$ cat config.mk
export PLATFORM = ihp-sg13g2
export DESIGN_NAME = fwd_hazard_ctrl
export DESIGN_NICKNAME = d
export VERILOG_FILES = /design/src/rtl/fwd_hazard_ctrl.sv
export SDC_FILE = /design/constraint.sdc
export NUM_CORES = 1
export LEC_CHECK = 0
export BUFFER_PORTS_ARGS = -buffer_cell sg13g2_buf_2
export CORE_UTILIZATION = 44
export CTS_CLUSTER_SIZE = 5
export DETAILED_ROUTE_END_ITERATION = 10
export PLACE_DENSITY_LB_ADDON = 0.08
export REMOVE_ABC_BUFFERS = 1
export SYNTH_ARGS = -nofsm -noshare
export SYNTH_HDL_FRONTEND = slang
export SYNTH_SLANG_ARGS = --single-unit
$ cat constraint.sdc
create_clock -name clk -period 1.07 [get_ports clk]
set_clock_uncertainty 0.05 [all_clocks]
set_input_delay 0.107 -clock clk [delete_from_list [all_inputs] [get_ports clk]]
set_output_delay 0.107 -clock clk [all_outputs]
set_load 0.005 [all_outputs]
$ cat src/rtl/fwd_hazard_ctrl.sv
`default_nettype none
// ============================================================================
// fwd_hazard_ctrl : EX-stage operand forwarding and load-use/memory interlock
// Revision 1.0
// ============================================================================
module fwd_hazard_ctrl #(
    parameter int RA_W       = 5,
    parameter int LOAD_STALL = 1,
    parameter int FWD_R0     = 0,
    parameter int CNT_W      = 16
) (
    input  logic             clk,
    input  logic             rst,
    input  logic [RA_W-1:0]  ifid_rs,
    input  logic [RA_W-1:0]  ifid_rt,
    input  logic             ifid_uses_rt,
    input  logic [RA_W-1:0]  idex_rs,
    input  logic [RA_W-1:0]  idex_rt,
    input  logic [RA_W-1:0]  idex_dst,
    input  logic             idex_regwrite,
    input  logic             idex_memread,
    input  logic             idex_memwrite,
    input  logic             exmem_regwrite,
    input  logic [RA_W-1:0]  exmem_dst,
    input  logic             exmem_memreq,
    input  logic             dmem_ready,
    input  logic             memwb_regwrite,
    input  logic [RA_W-1:0]  memwb_dst,
    output logic [1:0]       fwd_a,
    output logic [1:0]       fwd_b,
    output logic             pc_en,
    output logic             ifid_en,
    output logic             idex_en,
    output logic             idex_bubble,
    output logic             exmem_en,
    output logic             memwb_en,
    output logic [CNT_W-1:0] stall_cnt
);

    localparam logic [0:0] S_RUN      = 1'b0;
    localparam logic [0:0] S_LU_STALL = 1'b1;
    localparam logic [2:0] C_LU_INIT  = 3'(LOAD_STALL - 1);

    logic [0:0]       r_state, w_state_nxt;
    logic [2:0]       r_lu_cnt, w_lu_cnt_nxt;
    logic [CNT_W-1:0] r_stall_cnt;
    logic             w_mem_stall;
    logic             w_lu_haz;

    function automatic logic qual_match(input logic we, input logic [RA_W-1:0] dst,
                                        input logic [RA_W-1:0] src);
        return we && ((dst != '0) || (FWD_R0 != 0)) && (dst == src);
    endfunction

    assign w_mem_stall = exmem_memreq & ~dmem_ready;
    assign w_lu_haz    = (r_state == S_RUN) && idex_memread &&
                         (qual_match(idex_regwrite, idex_dst, ifid_rs) ||
                          (ifid_uses_rt && qual_match(idex_regwrite, idex_dst, ifid_rt)));

    // EX/MEM always wins over MEM/WB; code 11 routes EX/MEM onto store data only
    always_comb begin
        fwd_a = 2'b00;
        fwd_b = 2'b00;
        if (rst) begin
            if (qual_match(exmem_regwrite, exmem_dst, idex_rs))
                fwd_a = 2'b10;
            else if (qual_match(memwb_regwrite, memwb_dst, idex_rs))
                fwd_a = 2'b01;

            if (qual_match(exmem_regwrite, exmem_dst, idex_rt))
                fwd_b = (idex_memwrite && !idex_regwrite) ? 2'b11 : 2'b10;
            else if (qual_match(memwb_regwrite, memwb_dst, idex_rt))
                fwd_b = 2'b01;
        end
    end

    always_ff @(posedge clk or negedge rst) begin
        if (!rst) begin
            r_state  <= S_RUN;
            r_lu_cnt <= 3'd0;
        end else begin
            r_state  <= w_state_nxt;
            r_lu_cnt <= w_lu_cnt_nxt;
        end
    end

    // A memory freeze holds the bubble schedule so the total stays LOAD_STALL
    always_comb begin
        w_state_nxt  = r_state;
        w_lu_cnt_nxt = r_lu_cnt;
        if (!w_mem_stall) begin
            case (r_state)
                S_RUN: begin
                    if (w_lu_haz && (LOAD_STALL > 1)) begin
                        w_state_nxt  = S_LU_STALL;
                        w_lu_cnt_nxt = C_LU_INIT;
                    end
                end
                S_LU_STALL: begin
                    w_lu_cnt_nxt = r_lu_cnt - 3'd1;
                    if (r_lu_cnt == 3'd1)
                        w_state_nxt = S_RUN;
                end
                default: w_state_nxt = S_RUN;
            endcase
        end
    end

    always_comb begin
        pc_en       = 1'b0;
        ifid_en     = 1'b0;
        idex_en     = 1'b0;
        idex_bubble = 1'b1;
        exmem_en    = 1'b0;
        memwb_en    = 1'b0;
        if (rst) begin
            if (w_mem_stall) begin
                idex_bubble = 1'b0;
            end else if ((r_state == S_LU_STALL) || w_lu_haz) begin
                idex_en     = 1'b1;
                idex_bubble = 1'b1;
                exmem_en    = 1'b1;
                memwb_en    = 1'b1;
            end else begin
                pc_en       = 1'b1;
                ifid_en     = 1'b1;
                idex_en     = 1'b1;
                idex_bubble = 1'b0;
                exmem_en    = 1'b1;
                memwb_en    = 1'b1;
            end
        end
    end

    always_ff @(posedge clk or negedge rst) begin
        if (!rst)
            r_stall_cnt <= '0;
        else if (!pc_en && (r_stall_cnt != '1))
            r_stall_cnt <= r_stall_cnt + CNT_W'(1);
    end

    assign stall_cnt = r_stall_cnt;

endmodule
`default_nettype wire
$ cat ihp-sg13g2_excerpts/config.mk
# From ihp-sg13g2/config.mk (excerpt)
# A value set with ?= is a default, which the design's own settings replace.
export DONT_USE_CELLS += \
sg13g2_lgcp_1 \
sg13g2_sighold \
sg13g2_slgcp_1 \
sg13g2_dfrbp_2
export IO_PLACER_V ?= Metal2
export IO_PLACER_H ?= Metal3
export MIN_ROUTING_LAYER    ?= Metal2
export MAX_ROUTING_LAYER    ?= Metal5
$ cat ihp-sg13g2_excerpts/tech.lef
# From ihp-sg13g2/lef/sg13g2_tech.lef (excerpt)
LAYER Metal1
  TYPE ROUTING ;
  DIRECTION HORIZONTAL ;
  PITCH 0.42 ;
  WIDTH 0.16 ;
END Metal1
LAYER Metal2
  TYPE ROUTING ;
  DIRECTION VERTICAL ;
  PITCH 0.48 ;
  WIDTH 0.20 ;
END Metal2
LAYER Metal3
  TYPE ROUTING ;
  DIRECTION HORIZONTAL ;
  PITCH 0.42 ;
  WIDTH 0.20 ;
END Metal3
LAYER Metal4
  TYPE ROUTING ;
  DIRECTION VERTICAL ;
  PITCH 0.48 ;
  WIDTH 0.20 ;
END Metal4
LAYER Metal5
  TYPE ROUTING ;
  DIRECTION HORIZONTAL ;
  PITCH 0.42 ;
  WIDTH 0.20 ;
END Metal5
# From ihp-sg13g2/lef/sg13g2_stdcell.lef (excerpt)
SITE CoreSite
  CLASS CORE ;
  SIZE 0.48 BY 3.78 ;
END CoreSite
$ cat ihp-sg13g2_excerpts/setRC.tcl
# From ihp-sg13g2/setRC.tcl (excerpt)
# Resistance in kohm and capacitance in pF, per um of wire. Final timing uses extracted values instead.
set_layer_rc -layer Metal2 -resistance 2.53519E-03 -capacitance 1.69121E-04
set_layer_rc -layer Metal3 -resistance 1.54329E-03 -capacitance 1.82832E-04
set_layer_rc -layer Metal4 -resistance 6.31424E-04 -capacitance 1.66454E-04
set_layer_rc -layer Metal5 -resistance 6.84051E-04 -capacitance 8.57431E-05
set_wire_rc -signal -resistance 2.07259E-03 -capacitance 1.73072E-04
set_wire_rc -clock -resistance 2.48603E-03 -capacitance 1.44812E-04
$ cat ihp-sg13g2_excerpts/cells.lib
/* Excerpt of the cell library that the flow read, with its values unchanged. It holds, for a
   selection of cell families, the type with the most instances after synthesis of the first run. It
   also covers part of the worst setup path after layout of the first run. Delay tables are given
   for some arcs of that path, cut to the rows and columns near its slews and loads. Of an arc's
   conditions, only those that set its delay on the path are kept. Further tables are examples, with
   their first few index points only. Other cells, attributes and tables are omitted. */
/* ihp-sg13g2/lib/sg13g2_stdcell_typ_1p20V_25C.lib */
library (sg13g2_stdcell_typ_1p20V_25C) {
  delay_model : table_lookup;
  capacitive_load_unit (1,pf);
  leakage_power_unit : "1pW";
  time_unit : "1ns";
  voltage_unit : "1V";
  nom_temperature : 25;
  nom_voltage : 1.2;
  operating_conditions (sg13g2_stdcell_typ_1p20V_25C) {
    process : 1;
    temperature : 25;
    voltage : 1.2;
  }
  power_lut_template (POWER_7x7ds1) {
    variable_1 : input_transition_time;
    variable_2 : total_output_net_capacitance;
  }
  lu_table_template (TIMING_DELAY_7x7ds1) {
    variable_1 : input_net_transition;
    variable_2 : total_output_net_capacitance;
  }
  power_lut_template (passive_POWER_7x1ds1) {
    variable_1 : input_transition_time;
  }
  cell (sg13g2_and2_1) {
    area : 9.072;
    cell_leakage_power : 137.61;
    pin (X) {
      direction : "output";
      function : "(A*B)";
    }
    pin (A) {
      direction : "input";
      capacitance : 0.00254256;
    }
    pin (B) {
      direction : "input";
      capacitance : 0.00253612;
    }
  }
  cell (sg13g2_and4_1) {
    area : 14.5152;
    pin (X) {
      direction : "output";
      function : "(A*B*C*D)";
      timing () {
        related_pin : "A";
        timing_sense : positive_unate;
        timing_type : combinational;
        cell_rise (TIMING_DELAY_7x7ds1) {
          index_1 ("0.0186, 0.0966");
          index_2 ("0.001, 0.0234");
          values ( \
            "0.113783, 0.19665", \
            "0.14386, 0.227413" \
          );
        }
      }
    }
    pin (A) {
      direction : "input";
      capacitance : 0.00236977;
    }
    pin (B) {
      direction : "input";
      capacitance : 0.00249579;
    }
    pin (C) {
      direction : "input";
      capacitance : 0.00249119;
    }
    pin (D) {
      direction : "input";
      capacitance : 0.00249915;
    }
  }
  cell (sg13g2_buf_8) {
    area : 23.5872;
    pin (X) {
      direction : "output";
      function : "A";
      timing () {
        related_pin : "A";
        timing_sense : positive_unate;
        timing_type : combinational;
        cell_fall (TIMING_DELAY_7x7ds1) {
          index_1 ("0.0186, 0.0966");
          index_2 ("0.001, 0.1872");
          values ( \
            "0.0630408, 0.128584", \
            "0.100198, 0.166951" \
          );
        }
      }
    }
    pin (A) {
      direction : "input";
      capacitance : 0.00856578;
    }
  }
  cell (sg13g2_dfrbpq_1) {
    area : 48.9888;
    cell_leakage_power : 510.516;
    pin (Q) {
      direction : "output";
      function : "IQ";
      timing () {
        related_pin : "CLK";
        timing_sense : non_unate;
        timing_type : rising_edge;
        cell_rise (TIMING_DELAY_7x7ds1) {
          index_1 ("0.0186, 0.0966");
          index_2 ("0.001, 0.0234");
          values ( \
            "0.156312, 0.221556", \
            "0.193883, 0.259702" \
          );
        }
      }
    }
    pin (CLK) {
      direction : "input";
      capacitance : 0.00276968;
      internal_power () {
        rise_power (passive_POWER_7x1ds1) {
          index_1 ("0.0186, 0.0966, 0.174");
          values ( \
            "0.0110468, 0.0106605, 0.0106869" \
          );
        }
      }
    }
    pin (D) {
      direction : "input";
      capacitance : 0.00141962;
    }
    pin (RESET_B) {
      direction : "input";
      capacitance : 0.00508666;
    }
    ff (IQ,IQN) {
      clear : "RESET_B'";
      clocked_on : "CLK";
      next_state : "D";
    }
  }
  cell (sg13g2_nand2_1) {
    area : 7.2576;
    pin (Y) {
      direction : "output";
      function : "!(A*B)";
      timing () {
        related_pin : "B";
        timing_sense : negative_unate;
        timing_type : combinational;
        cell_fall (TIMING_DELAY_7x7ds1) {
          index_1 ("0.0186, 0.0966");
          index_2 ("0.001, 0.0234");
          values ( \
            "0.0350609, 0.128175", \
            "0.0596944, 0.16506" \
          );
        }
      }
    }
    pin (A) {
      direction : "input";
      capacitance : 0.00288593;
    }
    pin (B) {
      direction : "input";
      capacitance : 0.00297812;
    }
  }
  cell (sg13g2_nand3_1) {
    area : 9.072;
    cell_leakage_power : 87.1848;
    pin (Y) {
      direction : "output";
      function : "!(A*B*C)";
    }
    pin (A) {
      direction : "input";
      capacitance : 0.00287977;
    }
    pin (B) {
      direction : "input";
      capacitance : 0.00300949;
    }
    pin (C) {
      direction : "input";
      capacitance : 0.00297917;
    }
  }
  cell (sg13g2_o21ai_1) {
    area : 9.072;
    cell_leakage_power : 126.64;
    pin (Y) {
      direction : "output";
      function : "!((A1+A2)*B1)";
    }
    pin (A1) {
      direction : "input";
      capacitance : 0.00337155;
    }
    pin (A2) {
      direction : "input";
      capacitance : 0.0033406;
    }
    pin (B1) {
      direction : "input";
      capacitance : 0.00320963;
    }
  }
  cell (sg13g2_or2_1) {
    area : 9.072;
    pin (X) {
      direction : "output";
      function : "(A+B)";
      timing () {
        related_pin : "B";
        timing_sense : positive_unate;
        timing_type : combinational;
        cell_fall (TIMING_DELAY_7x7ds1) {
          index_1 ("0.0186, 0.0966, 0.174");
          index_2 ("0.001, 0.0234");
          values ( \
            "0.0860163, 0.150795", \
            "0.117977, 0.183621", \
            "0.140645, 0.207804" \
          );
        }
      }
    }
    pin (A) {
      direction : "input";
      capacitance : 0.00246875;
    }
    pin (B) {
      direction : "input";
      capacitance : 0.00229712;
    }
  }
  cell (sg13g2_xnor2_1) {
    area : 14.5152;
    cell_leakage_power : 194.767;
    pin (Y) {
      direction : "output";
      function : "!(A^B)";
      timing () {
        related_pin : "B";
        timing_sense : positive_unate;
        timing_type : combinational;
        when : "A";
        cell_rise (TIMING_DELAY_7x7ds1) {
          index_1 ("0.0186, 0.0966");
          index_2 ("0.001, 0.0234");
          values ( \
            "0.0680719, 0.134896", \
            "0.100331, 0.168662" \
          );
        }
      }
      internal_power () {
        related_pin : "B";
        rise_power (POWER_7x7ds1) {
          index_1 ("0.0186, 0.0966, 0.174");
          index_2 ("0.001, 0.0234");
          values ( \
            "0.00795466, 0.0079216", \
            "0.00761747, 0.00777512", \
            "0.00762305, 0.00778906" \
          );
        }
      }
    }
    pin (A) {
      direction : "input";
      capacitance : 0.00562179;
    }
    pin (B) {
      direction : "input";
      capacitance : 0.00508831;
    }
  }
}
-- Use of the excerpt's cells after synthesis of the first run
- instances and area (cell ; count ; area of all instances (µm²)):
    xnor2_1 ; 25 ; 362.9
    dfrbpq_1 ; 20 ; 979.8
    nand3_1 ; 15 ; 136.1
    and2_1 ; 10 ; 90.7
    o21ai_1 ; 7 ; 63.5
    nand2_1 ; 7 ; 50.8
    and4_1 ; 2 ; 29.0
    or2_1 ; 2 ; 18.1
    buf_8 ; 1 ; 23.6
    types not in the excerpt (18) ; 60 ; 716.7
    all cells ; 149 ; 2471.2

-- Slew, load and delay along the final worst setup path of the first run
With extracted wires. A load is pins plus wire; the timer also models wire resistance, so a delay can differ from the table's value at that load.
- kind: flip-flop to flip-flop
- launch clock arrival: 0.1845 ns
- arcs (cell ; arc ; edge in and out ; input wire delay (ns) ; slew at the input (ns) ; output load (pF) ; cell delay (ns) ; output arrival (ns)):
    dfrbpq_1 ; CLK -> Q ; rise -> rise ; 0.0000 ; 0.0380 ; 0.0082 ; 0.1866 ; 0.3711
    and4_1 ; D -> X ; rise -> rise ; 0.0001 ; 0.0432 ; 0.0095 ; 0.1799 ; 0.5511
    and4_1 ; A -> X ; rise -> rise ; 0.0001 ; 0.0616 ; 0.0146 ; 0.1806 ; 0.7318
    buf_1 ; A -> X ; rise -> rise ; 0.0003 ; 0.0819 ; 0.0034 ; 0.0838 ; 0.8160
    nand2_1 ; B -> Y ; rise -> fall ; 0.0000 ; 0.0263 ; 0.0029 ; 0.0456 ; 0.8616
    or2_1 ; B -> X ; fall -> fall ; 0.0000 ; 0.0406 ; 0.0121 ; 0.1273 ; 0.9889
    buf_8 ; A -> X ; fall -> fall ; 0.0001 ; 0.0545 ; 0.0319 ; 0.0910 ; 1.0800
    nand3_1 ; A -> Y ; fall -> rise ; 0.0003 ; 0.0278 ; 0.0110 ; 0.0578 ; 1.1380
    xnor2_1 ; B -> Y ; rise -> rise ; 0.0002 ; 0.0639 ; 0.0021 ; 0.0901 ; 1.2283
- arrival time: 1.2283 ns
- data required time: 1.0805 ns
- slack: -0.1479 ns

==> results of run 1 <==
==> critical path, cell delays in order, from the launching register on <==
cell      delay (ns)
dfrbpq_1        0.19
and4_1          0.18
and4_1          0.18
buf_1           0.08
nand2_1         0.05
or2_1           0.13
buf_8           0.09
nand3_1         0.06
xnor2_1         0.09
==> layer usage <==
layer	vias up	part of all wire [%]
Metal1	763	-
Metal2	620	55
Metal3	18	44
Metal4	0	1.4
Metal5	-	0
==> cell usage after synthesis (2+ instances only) <==
library cell / n / share of area, %
nand4_1: 6 / 2.6
nor2_1: 5 / 1.5
inv_1: 4 / 0.88
and4_1: 2 / 1.2
and2_1: 10 / 3.7
or2_1: 2 / 0.73
or4_1: 2 / 1.2
dfrbpq_1: 20 / 40
and2_2: 2 / 0.88
nand2b_1: 2 / 0.73
buf_1: 3 / 0.88
nand3_1: 15 / 5.5
nand2_1: 7 / 2.1
mux2_1: 2 / 1.5
o21ai_1: 7 / 2.6
xnor2_1: 25 / 15
xor2_1: 21 / 12
nor4_1: 5 / 2.2
==> final cells by class <==
class / count / area, µm²
timing repair buffer: 120 / 1230
sequential: 20 / 980
inverter: 4 / 27.2
fill: 254 / 1580
clock buffer: 5 / 72.6
multi-input combinational: 119 / 1450
==> flip-flops by register name (all words and copies together), names as in the netlist <==
register / cells
stall_cnt: 16
r_state: 1
r_lu_cnt: 3
==> worst min-delay path by stage <==
stage,depth (start not counted),from,slack (ns),to
2_1_floorplan,0,rst,0.15,r_lu_cnt[0]
3_3_place_gp,1,r_lu_cnt[2],0.22,r_lu_cnt[2]
3_5_place_dp,1,r_lu_cnt[2],0.23,r_lu_cnt[2]
4_1_cts,2,rst,0.22,stall_cnt[0]
6_report,2,rst,0.22,stall_cnt[0]
5_1_grt,2,rst,0.23,stall_cnt[0]
==> per-stage QoR <==
step	std cells	hold WS, ns	TNS, ns	util, %	area (µm²)
finish	268	0.219	-1.84	70.4	3760
global placement	259	0.218	-2.63	63.3	3380
CTS	267	0.221	-1.95	67.3	3590
global route	268	0.233	-3.20	70.4	3760
detailed placement	259	0.229	-3.11	63.3	3380
floorplan	143	0.154	-3.96	-	2400
==> power by group <==
part           internal [µW]  switching, µW
registers               1170           31.6
clock network            172            162
logic                    313            245
total                   1660            439
==> kinds of logic after synthesis <==
kind of cell	synth area share [%]
xor gates and xnor gates	27.0
AOI/OAI and AO/OA	3.01
DFF	39.6
muxes	1.47
buffers and inverters	3.67
and+or+nand+nor	25.2
==> repair_timing <==
item                                    CTS  global route
endpoints found under the setup margin   20            23
setup buffers                             3             2
endpoints found under the hold margin     0             0
pin swaps                                26            19
gates resized for setup                  10            18
==> flow_metrics.env, run 1 <==
export IMPL_outcome="complete, but fails checks"
export IMPL_violations="setup timing"
export IMPL_hpwl_mm=5.16
export IMPL_rr_worst_depth=8
export IMPL_gp_congestion=0.580
export IMPL_synth_area_um2=2470
export IMPL_die_area_um2=12100
export IMPL_use_metal2_pct=19.5
export IMPL_via_count=1401
export IMPL_wl_metal3_mm=2.73
export IMPL_via_per_inst=5.23
export IMPL_ys_warn_count=1
export IMPL_slew_headroom_pct=91.6
export IMPL_grt_ovfl_total=0
export IMPL_drive_above_1_share_pct=35.8
export IMPL_ctsHoldBuffers=0
export IMPL_max_cap_violations=0
export IMPL_cts_sinks=20
export IMPL_worst_pin_slew_ns=0.212
export IMPL_layout_commonest_cell="buf_2"
export IMPL_drv_slew=0
export IMPL_taps=0
export IMPL_finalHoldViolations=0
export IMPL_fp_dieH_um=110
export IMPL_reg2reg_to="stall_cnt[2]"
export IMPL_drc=0
export IMPL_grt_max_degree=9
export IMPL_ys_seq_elements=20
export IMPL_ant_nets=0
export IMPL_track_usage_pct=7.40
export IMPL_syn_avg_cell_area_um2=16.6
export IMPL_setup_ws_ns=-0.148
export IMPL_fp_dieW_um=110
export IMPL_synth_seq_area_share_pct=39.6
export IMPL_end_kind="register"
export IMPL_grt_pass1_vias=1529
export IMPL_layout_common_cells="buf_2 (69), buf_1 (40), xnor2_1 (25)"
export IMPL_antenna_found_initial=0
export IMPL_coreArea_um2=5340
export IMPL_wl_metal4_um=87
export IMPL_cts_buffer_depth=2
export IMPL_setup_viol=19
export IMPL_ios=71
export IMPL_design_power_total_uw=2090
export IMPL_required_ns=1.08
export IMPL_cp_max_fo=8
export IMPL_root_buffer="buf_4"
export IMPL_start_util_pct=46.2
export IMPL_post_route_period_util_pct=114
export IMPL_drt_metal2_wl_mm=3.45
export IMPL_htree_levels=2
export IMPL_synth_cells=149
export IMPL_preCtsSetupSlack_ns=-0.230
export IMPL_leakage_uw=0.130
export IMPL_cts_tree="done"
export IMPL_drt_wl_total_mm=6.26
export IMPL_grt_metal3_usage_pct=11.2
export IMPL_min_period_ns=1.22
export IMPL_max_freq_mhz=821
export IMPL_portBuffers=70
export IMPL_drt_iter0_drc=61
export IMPL_clk_latency_ns=0.19
export IMPL_cts_buffers=5
export IMPL_ir_drop_v=0.00339
export IMPL_ys_types=27
export IMPL_syn_to_final_growth_pct=52.3
export IMPL_grt_pass1_wl_mm=9.73
export IMPL_critPathLaunchType="register"
export IMPL_crit_start="stall_cnt[3]"
export IMPL_first_pass_iters=4
export IMPL_cp_endpoint="stall_cnt[2]"
export IMPL_rsz0062_at_grt="true"
export IMPL_synth_main_ff_cell="dfrbpq_1"
export IMPL_std_cell_rows=19
export IMPL_grt_most_used_layer="Metal2"
export IMPL_power_density_nw_per_um2=557
export IMPL_wl_per_cell_um=23.4
export IMPL_drv_fanout=0
export IMPL_nets=315
export IMPL_gr_usage_metal4_pct=0
export IMPL_holdCritPathClass="primary input to asynchronous set/reset pin"
export IMPL_reg2reg_from="stall_cnt[3]"
export IMPL_diodes=0
export IMPL_path_clk_slew_ns=0.04
export IMPL_setup_worst_path_class="register to register"
export IMPL_reg2reg_slack_ns=-0.15
export IMPL_cp_data_arrival_time_ns=1.23
No activity file was read; power rests on OpenSTA's default activity.
==> run 2: changes to the inputs <==
--- a/config.mk
+++ b/config.mk
@@ -5,8 +5,9 @@
 export SDC_FILE = /design/constraint.sdc
 export NUM_CORES = 1
 export LEC_CHECK = 0
+export ABC_AREA = 1
 export BUFFER_PORTS_ARGS = -buffer_cell sg13g2_buf_2
-export CORE_UTILIZATION = 44
+export CORE_UTILIZATION = 45
 export CTS_CLUSTER_SIZE = 5
 export DETAILED_ROUTE_END_ITERATION = 10
 export PLACE_DENSITY_LB_ADDON = 0.08
==> run 2 against run 1 <==
Net effect: the run still ends with setup timing unresolved; largest power group unchanged; largest cell class unchanged; synthesized area increased by 10%; critical path type unchanged; sequential share of layout area decreased by 1.1 points; wire length increased by 0.86%.
==> flow_metrics.env, run 2 <==
export IMPL_outcome="complete, but fails checks"
export IMPL_violations="setup timing"
export IMPL_cts_buffers=5
export IMPL_root_buffer="buf_4"
export IMPL_drt_wl_total_mm=6.31
export IMPL_taps=0
export IMPL_drt_iter0_drc=68
export IMPL_finalHoldViolations=0
export IMPL_fp_dieW_um=113
export IMPL_rsz0062_at_grt="true"
export IMPL_min_period_ns=1.49
export IMPL_drive_above_1_share_pct=34.1
export IMPL_cts_sinks=20
export IMPL_end_kind="register"
export IMPL_drv_fanout=0
export IMPL_place_inst=303
export IMPL_setup_viol=16
export IMPL_synth_area_um2=2720
export IMPL_fin_util_pct=67.5
export IMPL_synth_top_area_share_pct=36.0
export IMPL_clock_power_share_pct=13.4
export IMPL_ys_top_cells_by_area="dfrbpq_1 (36%), xnor2_1 (10%), xor2_1 (9.6%)"
export IMPL_holdCritPathClass="primary input to register"
export IMPL_critPathBufInv=2
export IMPL_grt_pass1_vias=1659
export IMPL_synth_cells=196
export IMPL_layout_commonest_cell="buf_2"
export IMPL_drc=0
export IMPL_synth_seq_area_share_pct=36.0
export IMPL_wl_per_cell_um=19.7
export IMPL_layout_common_cells="buf_2 (70), buf_1 (48), nand2_1 (21)"
export IMPL_hold_start="dmem_ready"
export IMPL_via_per_inst=4.79
export IMPL_switchingPower_uw=619
export IMPL_stdcell_count=320
export IMPL_synth_most_common_cell="nand2_1"
export IMPL_design_power_total_uw=2480
export IMPL_ir_drop_v=0.00601
export IMPL_grt_ovfl_total=0
export IMPL_coreArea_um2=5840
export IMPL_required_ns=1.09
export IMPL_largest_reg_flops=16
export IMPL_ys_warn_count=1
export IMPL_setup_ws_ns=-0.425
export IMPL_nets=367
export IMPL_setup_worst_path_class="register to register"
export IMPL_ios=71
export IMPL_via_count=1534
export IMPL_max_cap_violations=0
export IMPL_cp_data_arrival_time_ns=1.51
export IMPL_cp_max_fo=8
export IMPL_synth_common_cells="nand2_1 (23), dfrbpq_1 (20), xnor2_1 (19)"
export IMPL_cts_tree="done"
export IMPL_max_freq_mhz=669
export IMPL_hpwl_mm=5.24
export IMPL_synth_area_leader_cell="dfrbpq_1"
export IMPL_start_util_pct=46.6
export IMPL_first_pass_iters=4
export IMPL_reg2reg_from="stall_cnt[1]"
export IMPL_slowest_stage="dfrbpq_2"
export IMPL_synth_main_ff_cell="dfrbpq_1"
export IMPL_ant_nets=0
export IMPL_crit_path_max_incr_delay_ns=0.20
export IMPL_drv_slew=0
export IMPL_crit_start="stall_cnt[1]"
export IMPL_path_clk_slew_ns=0.04
export IMPL_die_area_um2=12700
export IMPL_htree_levels=2
export IMPL_cts_buffer_depth=2
export IMPL_p_comb_share_pct=32.2
export IMPL_slew_headroom_pct=90.5
export IMPL_power_density_nw_per_um2=630
export IMPL_ys_seq_elements=20
export IMPL_post_route_period_util_pct=140
export IMPL_reg2reg_slack_ns=-0.42
export IMPL_sw_frac_of_total_pct=24.9
export IMPL_fp_dieH_um=113
export IMPL_ctsHoldBuffers=0
export IMPL_syn_avg_cell_area_um2=13.9
export IMPL_clk_latency_ns=0.19
export IMPL_power_frac_seq_pct=54.4
export IMPL_worst_pin_slew_ns=0.239
export IMPL_diodes=0
export IMPL_cp_top_family="simple AND/OR/NAND/NOR gates"
export IMPL_critPathLaunchType="register"
export IMPL_antenna_found_initial=0
export IMPL_intPower_uw=1860
export IMPL_grt_pass1_wl_mm=10.0
export IMPL_leakage_uw=0.141
export IMPL_syn_to_final_growth_pct=45.0
export IMPL_crit_chain="nand2_2 -> nor3_2 -> nand4_1 -> nor3_2 -> nand3_1 -> nor3_2 -> nand3_1 -> buf_1 -> buf_4 -> nand3_1 -> nand2_1"
export IMPL_gp_congestion=0.490
export IMPL_std_cell_rows=20
export IMPL_grt_max_degree=9
export IMPL_ys_types=21
export IMPL_track_usage_pct=7.11
export IMPL_portBuffers=70
## run 2: path summary, 6_finish.rpt
kind / to / cells past startpoint
setup / recovery: stall_cnt[3] / 11
setup reg to reg: stall_cnt[3] / 11
min in group asynchronous: stall_cnt[9] / 2
hold reg to reg: r_lu_cnt[2] / 1
max in group asynchronous: r_lu_cnt[1] / 4
hold / removal: r_state / 5
## run 2: worst register-to-register path, delay by kind of cell, from the launching register on
family,cells,stage delay [ns]
and+or+nand+nor,9,0.91
DFF,1,0.20
buffers and inverters,2,0.20
## run 2: logic make-up (layout without fill, tap and decap cells)
kind of cell | Yosys count | after routing | synth area share (%)
AO/OA/AOI/OAI | 15 | 15 | 5.00
XOR/XNOR | 37 | 37 | 19.7
buffers and inverters | 24 | 148 | 5.87
flip-flops | 20 | 20 | 36.0
AND/OR/NAND/NOR | 100 | 100 | 33.4
## run 2: cell type report
| class | count | area [µm²] |
|---|---|---|
| Sequential cell | 20 | 983 |
| Fill cell | 320 | 1900 |
| Inverter | 18 | 103 |
| Multi-Input combinational cell | 152 | 1620 |
| Timing Repair Buffer | 125 | 1160 |
| Clock buffer | 5 | 72.6 |
## run 2: power by group through the flow
stage                     Clock [µW]  Sequential, µW  Combinational [µW]
after floorplan                    0            1390                 328
after global placement             0            1350                 733
after detailed placement           0            1350                 744
after CTS                        339            1350                 783
after global routing             366            1370                 900
final                            333            1350                 799
## run 2: what timing repair did
item,4_1_cts,5_1_grt
gates resized for setup,5,14
setup endpoints to repair,18,20
pin swaps,2,8
setup buffers,12,3
## run 2: metrics by stage
| step | TNS, ns | setup WS [ns] | hold slack (ns) | instance area [µm²] |
|---|---|---|---|---|
| 2_1_floorplan | -14.47 | -0.973 | 0.154 | 2660 |
| 3_3_place_gp | -5.07 | -0.315 | 0.224 | 3650 |
| 3_5_place_dp | -6.07 | -0.387 | 0.222 | 3650 |
| 4_1_cts | -5.90 | -0.389 | 0.159 | 3820 |
| 5_1_grt | -8.41 | -0.536 | 0.173 | 3940 |
| 6_report | -6.41 | -0.425 | 0.163 | 3940 |
## run 2: per-layer routing
| layer | track usage [%] | vias to the layer above | routed length [µm] |
|---|---|---|---|
| Metal2 | 18.4 | 620 | 3760 |
| Metal1 | - | 902 | - |
| Metal4 | 0 | 0 | 53 |
| Metal5 | 0 | - | 0 |
| Metal3 | 10.9 | 12 | 2500 |
